File: src/rtl/mem_port_responder.sv
// Two-port (instruction/data) to single backing-memory arbiter. Serves one
// transaction at a time; data port wins ties unless the instruction port is starved.
module mem_port_responder #(
    parameter int STARVE_LIMIT = 2
) (
    input  logic        clk,
    input  logic        reset_n,
    input  logic [15:0] mem_addr1,
    input  logic        mem_read1,
    output logic [15:0] mem_rdata1,
    output logic        mem_resp1,
    input  logic [15:0] mem_addr2,
    input  logic        mem_read2,
    input  logic        mem_write2,
    input  logic [15:0] mem_wdata2,
    output logic [15:0] mem_rdata2,
    output logic        mem_resp2,
    output logic [15:0] pmem_addr,
    output logic        pmem_read,
    output logic        pmem_write,
    output logic [15:0] pmem_wdata,
    input  logic [15:0] pmem_rdata,
    input  logic        pmem_resp
);

    localparam int SW = (STARVE_LIMIT < 1) ? 1 : $clog2(STARVE_LIMIT + 1);
    localparam logic [SW-1:0] LIMIT = SW'(STARVE_LIMIT);

    typedef enum logic [1:0] {
        IDLE    = 2'd0,
        SERVE_I = 2'd1,
        SERVE_D = 2'd2
    } state_t;

    state_t          r_state;
    state_t          w_state_next;
    logic [SW-1:0]   r_starve;
    logic            r_is_write;
    logic            w_req_i;
    logic            w_req_d;
    logic            w_grant_i;
    logic            w_grant_d;
    logic            w_done;

    assign w_req_i = mem_read1;
    assign w_req_d = mem_read2 | mem_write2;

    // State register
    always_ff @(posedge clk or negedge reset_n) begin
        if (!reset_n) begin
            r_state <= IDLE;
        end else begin
            r_state <= w_state_next;
        end
    end

    // Arbitration and next-state decode
    always_comb begin
        w_state_next = r_state;
        w_grant_i    = 1'b0;
        w_grant_d    = 1'b0;
        w_done       = 1'b0;
        case (r_state)
            IDLE: begin
                if (w_req_i && (!w_req_d || (r_starve == LIMIT))) begin
                    w_grant_i    = 1'b1;
                    w_state_next = SERVE_I;
                end else if (w_req_d) begin
                    w_grant_d    = 1'b1;
                    w_state_next = SERVE_D;
                end else begin
                    w_state_next = IDLE;
                end
            end
            SERVE_I, SERVE_D: begin
                if (pmem_resp) begin
                    w_done       = 1'b1;
                    w_state_next = IDLE;
                end else begin
                    w_state_next = r_state;
                end
            end
            default: begin
                w_state_next = IDLE;
            end
        endcase
    end

    // Latched request, backing-memory strobes, starve counter and responses
    always_ff @(posedge clk or negedge reset_n) begin
        if (!reset_n) begin
            r_starve   <= {SW{1'b0}};
            r_is_write <= 1'b0;
            pmem_addr  <= 16'h0000;
            pmem_wdata <= 16'h0000;
            pmem_read  <= 1'b0;
            pmem_write <= 1'b0;
            mem_rdata1 <= 16'h0000;
            mem_rdata2 <= 16'h0000;
            mem_resp1  <= 1'b0;
            mem_resp2  <= 1'b0;
        end else begin
            mem_resp1 <= 1'b0;
            mem_resp2 <= 1'b0;
            if (w_grant_i) begin
                pmem_addr  <= mem_addr1;
                pmem_read  <= 1'b1;
                pmem_write <= 1'b0;
                r_is_write <= 1'b0;
                r_starve   <= {SW{1'b0}};
            end else if (w_grant_d) begin
                // A simultaneous read+write request is a write
                pmem_addr  <= mem_addr2;
                pmem_wdata <= mem_wdata2;
                pmem_read  <= ~mem_write2;
                pmem_write <= mem_write2;
                r_is_write <= mem_write2;
                if (mem_read1 && (r_starve != LIMIT)) begin
                    r_starve <= r_starve + SW'(1);
                end
            end else if (w_done) begin
                pmem_read  <= 1'b0;
                pmem_write <= 1'b0;
                if (r_state == SERVE_I) begin
                    mem_rdata1 <= pmem_rdata;
                    mem_resp1  <= 1'b1;
                end else begin
                    if (!r_is_write) begin
                        mem_rdata2 <= pmem_rdata;
                    end
                    mem_resp2 <= 1'b1;
                end
            end
        end
    end

endmodule

File: config.mk
export PLATFORM = ihp-sg13g2
export DESIGN_NAME = mem_port_responder
export DESIGN_NICKNAME = d
export VERILOG_FILES = /design/src/rtl/mem_port_responder.sv
export SDC_FILE = /design/constraint.sdc
export NUM_CORES = 1
export LEC_CHECK = 0
export ABC_AREA = 1
export BUFFER_PORTS_ARGS = -buffer_cell sg13g2_buf_2
export CORE_MARGIN = 25
export CORE_UTILIZATION = 43
export DETAILED_ROUTE_END_ITERATION = 8
export PLACE_DENSITY_LB_ADDON = 0.1
export SYNTH_ARGS = -nofsm -noshare
export SYNTH_HDL_FRONTEND = slang
export SYNTH_SLANG_ARGS = --single-unit
File: constraint.sdc
create_clock -name clk -period 1.2 [get_ports clk]
set_input_delay 0.36 -clock clk [delete_from_list [all_inputs] [get_ports clk]]
set_output_delay 0.36 -clock clk [all_outputs]
set_load 0.02 [all_outputs]
# Yosys cells after proc, flatten, opt, wreduce, memory -nomap -nowiden
# Index checks and enable logic that the tools add are counted.
# Widths: inputs -> output; s select.
[word_totals]
inputBits = 70
elab_cells = 67
reg_bits = 73
out_inout_bits = 68
[op_classes]
n_addsub = 1
n_mux = 31
n_bitwise = 6
n_reduce_logical = 13
n_eq_ne = 5
[ops]
columns = ["op", "n"]
rows = [
  ["$mux 16", 2],
  ["$mux 1", 22],
  ["$mux 2", 6],
  ["$not 1->1", 5],
  ["$reduce_and 5->1", 1],
  ["$eq 2x2->1 const B", 2],
  ["$ne 2x2->1 const B", 2],
  ["$pmux 2 s2", 1],
  ["$reduce_and 2->1", 2],
  ["$reduce_and 4->1", 1],
  ["$reduce_bool 2->1", 2],
  ["$reduce_bool 3->1", 1],
  ["$add 2x1->2 const B", 1],
  ["$eq 2x1->1 const B", 1],
  ["$logic_and 1x1->1", 2],
  ["$logic_not 2->1", 1],
  ["$reduce_or 2->1", 1],
  ["$logic_not 1->1", 1],
  ["$logic_or 1x1->1", 1],
  ["$or 1x1->1", 1],
]

# Depth between registers and ports, before layout
# Gate-level depths: netlist of the first run.
[logic_depth]
depth_word = 8
depth_mapped = 9
mapped_depth_nobuf = 7

# Worst setup path after synthesis of the first run
# Ideal clock, no wire load.
[synth_timing]
path_type = "input -> register"
startpoint = "input port mem_read2"
endpoint = "register pmem_wdata[10]"
t_required_ns = 1.080
slack_ns = 0.057
arrival_time_ns = 1.023
path_buffers = 2
stages = 9
setup_time_ns = 0.120
path_cell_list = "inv_1 nand2_2 nand2_2 nand2_2 nand3_1 buf_4 buf_16 nand2_2 nand2_1"
[synth_via]
elab_chain_cells = 8
word_cells_on_any_way = 11
classes_between = "5 x mux; 2 x bitwise; 4 x reduce/logical"
[synth_lines]
columns = ["element", "line_no", "rtl"]
rows = [
  ["from (decl)", "13", "input logic mem_read2,"],
  ["$or 1x1->1 *", "46", "assign w_req_d = mem_read2 | mem_write2;"],
  ["$logic_not 1->1", "65", "if (w_req_i && (!w_req_d || (r_starve == LIMIT))) begin"],
  ["$logic_or 1x1->1", "65", ""],
  ["$logic_and 1x1->1", "65", ""],
  ["$mux 1", "65", ""],
  ["$mux 1", "63", "case (r_state)"],
  ["$not 1->1 (no source line)", "-", ""],
  ["$reduce_and 2->1 (no source line) *", "-", ""],
  ["to (signal assigned)", "114", "pmem_wdata <= mem_wdata2;"],
  ["to (decl)", "21", "output logic [15:0] pmem_wdata,"],
]
# Mark *: on every way between the ends. The rest lies on a longest branch, timed or not.
# A chain may end at the register's enable or synchronous reset.

# Worst setup path in the final report of the first run
[layout_timing]
startpoint = "register r_state[0]"
endpoint = "register pmem_addr[9]"
[layout_via]
elab_chain_cells = 3
word_cells_on_any_way = 5
classes_between = "3 x mux; 2 x reduce/logical"
[layout_lines]
columns = ["element", "line_no", "rtl"]
rows = [
  ["from (decl)", "35", "state_t r_state;"],
  ["from (signal assigned)", "53", "r_state <= w_state_next;"],
  ["$logic_not 2->1 *", "63", ""],
  ["$mux 1", "63", ""],
  ["$mux 16 / $reduce_bool 2->1 (equally long branches)", "-", ""],
  ["to (signal assigned)", "106", "pmem_addr <= mem_addr1;"],
  ["to (signal assigned)", "113", "pmem_addr <= mem_addr2;"],
  ["to (decl)", "18", "output logic [15:0] pmem_addr,"],
]
# Marks and branches as above.

==> metrics, run 1 <==
CP required=1.41 ns; design area=0.00788 mm^2; DP HPWL=11500 um; total track usage=0.0686; Max Slew Vio Count=0; Resize count post-CTS=0; Fin. Hold Viols=0; Setup Buffers After CTS=0; Die ar.=0.0280 mm^2; clk sink count=73; placed cell area=0.00745 mm^2; Worst setup SP type=flop; CTS Buf Count=17; Power Dens Cells=1270 mW/mm^2; Synth warnings=1; Fmax=977 MHz; top-level port count=138; Die W=167 um; Hold WC Path Type=primary input to flop; Clock Latency Late Sink=0.33 ns; first-pass GRT wire length=21300 um; clock slew at reported path FFs=0.03 ns; Antenna Cells=0; routed len/inst=25.4 um; # Taps=0; status=finished, violations left; CP arrival=1.24 ns; Netlist cell types=19; Hold Buf Count CTS=0; Layout Skew=0.00224 ns; Die H=167 um; syn avg cell area=16.6 um^2; routed wire length=14000 um; fraction of layout cells with a size suffix above 1=0.353; sequential-to-total area share from yosys stat=0.604; final setup vio count=0; relative slew slack=0.908; Via-to-Cell Ratio=5.24; syn nets=426; Leak Pwr=382 nW; Metal4 routed WL=92 um; Final Critical Period=1.02 ns; Root Buffer=buf_4; Core ar.=0.0132 mm^2; Initial Util=0.447; Slew @ Worst Pin=0.230 ns; top sig layer=Metal4; nets@finish=615; RSZ-0062 raised after global routing=false; max-fanout violation count=1; htree depth=4; Max-Cap Viols=0; CTS Buffer Depth=2; largest net degree at the start of global routing=17; Worst Setup End Kind=flop; initial antenna violation count=0; drt first pass iters=4; CTS tree=built; port buffer count=137; Via Count=2882; DRT Metal2 WL=7570 um; Core Rows=30; period utilization=0.853; total congestion overflow=0; vias in the first global route=3122; DRC Markers=0; VDD IR max=15300 uV; synthesis-stage register bit count=73; Syn-to-layout area delta=33.1%; Metal3 Wirelength=6310 um; Crit Path Max Fanout=7; Hold WS=0.190 ns; Routed Antenna Nets=0; critical path type=flop to flop; GPL Wtd Cong=0.577; violated checks=fanout limit; Iteration-0 DRC Markers=89; fin util=0.596; Synth Instances=356; mapped cell area=0.00592 mm^2
==> worst max-delay path, cell delays in order, from the launching register on <==
cell      delay, ns
dfrbpq_1       0.20
nor2_2         0.12
inv_1          0.06
a21oi_2        0.18
buf_1          0.20
nand3_1        0.11
nand2_1        0.04
==> final timing paths <==
path	slack [ns]	start	depth (start not counted)	endpoint
min in group asynchronous	0.27	reset_n	1	mem_rdata2[11]
min	0.19	pmem_resp	2	r_state[1]
max reg2reg	0.18	r_state[0]	6	pmem_addr[9]
max	0.18	r_state[0]	6	pmem_addr[9]
min reg2reg	0.29	pmem_wdata[15]	2	pmem_wdata[15]
max in group asynchronous	0.63	reset_n	2	pmem_read
==> layer usage <==
metal,vias to the layer above,track usage
Metal4,0,0
Metal2,1275,0.170
Metal3,21,0.111
Metal5,-,0
Metal1,1586,-
==> cell usage in the layout, fill, tap and decap left out <==
cell type and count:
nor3_1 2, o21ai_1 21, buf_8 21, nand2_1 76, a21oi_2 1, a21oi_1 17, buf_1 26, nand2b_1 17
inv_4 1, nand2_2 13, nand3_1 35, nand4_1 17, buf_2 154, inv_1 51, nor2_1 21, dfrbpq_1 73
buf_4 3, nor2_2 1
==> cells by family (layout without fill, tap and decap cells) <==
family / count (synthesis) / in the layout / share of synthesized area
and+or+nand+nor: 182 / 182 / 0.259
DFF: 73 / 73 / 0.604
buffers and inverters: 62 / 256 / 0.0763
AOI/OAI and AO/OA: 39 / 39 / 0.0607
==> cell type report <==
cell class	instances	area, um^2
clock inverter	7	38.1
timing repair buffer	187	1730
multi-input combinational	221	1890
sequential	73	3580
inverter	45	250
fill	727	5350
clock buffer	17	392
==> through the flow <==
step / worst slack, ns / power [mW] / setup TNS [ns] / cells
after floorplan: 0.0573 / 7.04 / 0 / 356
after global placement: 0.0145 / 8.39 / 0 / 526
after detailed placement: -0.00320 / 8.47 / -0.00320 / 526
after CTS: 0.163 / 10.2 / 0 / 550
after global routing: 0.0530 / 10.6 / 0 / 550
final: 0.176 / 10.0 / 0 / 550
==> cell usage after synthesis <==
library cell / number / area share
inv_1: 44 / 0.040
buf_1: 11 / 0.013
o21ai_1: 21 / 0.032
dfrbpq_1: 73 / 0.60
nand4_1: 17 / 0.031
nor3_1: 2 / 0.0031
nor2_1: 21 / 0.026
buf_16: 1 / 0.0077
inv_4: 1 / 0.0018
a21oi_1: 17 / 0.026
nand2b_1: 17 / 0.026
buf_2: 1 / 0.0015
nand2_2: 13 / 0.024
nand3_1: 35 / 0.054
buf_4: 3 / 0.0074
nand2_1: 76 / 0.093
buf_8: 1 / 0.0040
nor2_2: 1 / 0.0018
a21oi_2: 1 / 0.0025
==> registers in the layout, summed over array words and instances (netlist names) <==
| signal | flops |
|---|---|
| mem_rdata1 | 16 |
| mem_rdata2 | 16 |
| mem_resp1 | 1 |
| mem_resp2 | 1 |
| pmem_addr | 16 |
| pmem_read | 1 |
| pmem_wdata | 16 |
| pmem_write | 1 |
| r_is_write | 1 |
| r_starve | 2 |
| r_state | 2 |
==> power breakdown <==
group          internal [mW]  switching (mW)  total, mW
sequential              4.87           0.380       5.25
clock                   1.02           0.651       1.67
combinational           1.24            1.87       3.11
total                   7.13            2.90       10.0
Note: power is estimated with default switching activity, not from simulation.
==> run 2: changes to the inputs <==
Settings changed: PLACE_DENSITY set to 0.85, PLACE_DENSITY_LB_ADDON 0.1 to unset, SETUP_SLACK_MARGIN set to 0.05.
==> metrics, run 2 (same netlist as run 1, synthesis figures left out) <==
top-level port count=138 (unchanged); Die W=167 um (unchanged); Max-Cap Viols=0 (unchanged); Via-to-Cell Ratio=5.48 (+4.5%); Power Dens Cells=1290 mW/mm^2 (+0.94%); violated checks=fanout limit; Clock Latency Late Sink=0.33 ns (about the same); Die ar.=0.0280 mm^2 (unchanged); placed cell area=0.00750 mm^2 (+0.66%); VDD IR max=15100 uV (-1.4%); Antenna Cells=0 (unchanged); Layout Skew=0.00374 ns (+0.00150 ns); first-pass GRT wire length=22700 um (+6.9%); Buf+Inv Stages, Crit Path=4 (+2); Core Rows=30 (unchanged); Crit Reg-Reg Startpoint=r_state[1]; Routed Antenna Nets=0 (unchanged); CP required=1.40 ns (about the same); Fin. Hold Viols=0 (unchanged); design area=0.00793 mm^2 (+0.62%); commonest cells after routing, fill and taps aside=149 x buf_2, 76 x nand2_1, 73 x dfrbpq_1, 51 x inv_1, 36 x buf_1; min-delay src=pmem_resp; Final Critical Period=1.07 ns (+0.0458 ns); Endpoint, Worst Hold=r_state[1]; routed len/inst=27.0 um (+6.2%); port buffer count=137 (unchanged); Max Slew Vio Count=0 (unchanged); CP delay by family, top=buffers and inverters; period utilization=0.891 (+0.0381); relative slew slack=0.894 (-0.0140); critical path type=flop to flop; Hold Buf Count CTS=0 (unchanged); Total Power=10.2 mW (+1.6%); htree depth=4 (unchanged); Slowest cell on crit path=dfrbpq_1; max-fanout violation count=1 (unchanged); Setup Buffers After CTS=0 (unchanged); # Taps=0 (unchanged); cells along the critical path=inv_1 > nor2_1 > inv_1 > nor2_1 > nand2_1 > buf_4 > buf_1 > o21ai_1; Critical Path Max Stage Delay=0.21 ns (about the same); worst reg2reg setup slack=0.13 ns (-0.05 ns); status=finished, violations left; Hold WC Path Type=primary input to flop; Worst Setup End Kind=flop; Hold Crit Depth=2 (unchanged); Syn-to-layout area delta=34.0%; TNS Setup=0 ns (unchanged); total congestion overflow=0 (unchanged); DP HPWL=12400 um (+8.1%); final setup vio count=0 (unchanged); Worst R2R Path Depth=8 (+2); CTS tree=built; Fmax=935 MHz (-4.3%); Root Buffer=buf_4; fraction of layout cells with a size suffix above 1=0.341 (-0.0122); Via Count=3040 (+5.5%); Iteration-0 DRC Markers=199 (+120%); leading cell type in the layout, fill and taps excluded=buf_2; DRC Markers=0 (unchanged); fin util=0.599 (+0.00370); RSZ-0062 raised after global routing=false; drt first pass iters=4 (unchanged); CTS Buffer Depth=2 (unchanged); reg-to-reg endpoint=mem_rdata2[4]; initial antenna violation count=0 (unchanged); CP arrival=1.27 ns (+0.03 ns); total track usage=0.0729 (+0.00425); GPL Wtd Cong=0.576 (-0.21%); clock slew at reported path FFs=0.03 ns (about the same); routed wire length=15000 um (+7.2%); CTS Buf Count=17 (unchanged); vias in the first global route=3184 (+2.0%); Initial Util=0.447 (unchanged); Die H=167 um (unchanged); Resize count post-CTS=0 (unchanged); Crit Path Max Fanout=8 (+1); Leak Pwr=382 nW (about the same); largest net degree at the start of global routing=17 (unchanged); Core ar.=0.0132 mm^2 (unchanged); Slew @ Worst Pin=0.265 ns (+0.0350 ns); Worst setup SP type=flop; clk sink count=73 (unchanged); nets@finish=620 (+0.81%)
[run 2: changes by cell type in the layout (fill, tap and decap cells not counted)]
cell and change:
buf_16 +1, buf_1 +10, buf_8 -1, buf_2 -5
[run 2: how the worst max path moves through the flow]
| stage | startpoint | endpoint | cells past startpoint |
|---|---|---|---|
| 2_1_floorplan | mem_read2 | pmem_wdata[10] | 9 |
| 3_3_place_gp | mem_read1 | pmem_addr[4] | 7 |
| 4_1_cts | r_state[1] | mem_rdata2[4] | 8 |
| 3_5_place_dp | mem_read1 | pmem_addr[14] | 7 |
| 5_1_grt | r_state[1] | mem_rdata2[3] | 9 |
| 6_report | r_state[1] | mem_rdata2[4] | 8 |
[run 2: final cells by class]
class,count,area [um^2]
flip-flops and latches,73,3580
multi-input cells,221,1890
repair buffers,192,1780
clock inverters,7,38.1
inverters,45,250
clock buffers,17,392
fillers,711,5300
[run 2: power by group]
| group | switching, mW | total [mW] | internal [mW] |
|---|---|---|---|
| Sequential | 0.395 | 5.27 | 4.87 |
| Combinational | 1.94 | 3.23 | 1.29 |
| Clock | 0.671 | 1.69 | 1.02 |
| Total | 3.00 | 10.2 | 7.19 |
[run 2: routing by layer]
layer	vias to the layer above	routed length, um	global-route usage
Metal1	1594	-	-
Metal2	1390	8740	0.203
Metal3	56	5990	0.100
Metal4	0	254	0
Metal5	-	0	0
[run 2: metrics by stage]
step / setup WS (ns) / std cells / hold WS (ns)
global route: 0.0534 / 555 / 0.178
floorplan: 0.0573 / 356 / 0.275
global placement: 0.00529 / 531 / 0.274
detailed placement: -0.0356 / 531 / 0.280
finish: 0.131 / 555 / 0.199
CTS: 0.127 / 555 / 0.185
[run 2: worst reg2reg max path: stages (launching register included)]
cell and delay (ns):
dfrbpq_1 0.21, inv_1 0.05, nor2_1 0.06, inv_1 0.05
nor2_1 0.10, nand2_1 0.08, buf_4 0.11, buf_1 0.15
o21ai_1 0.12
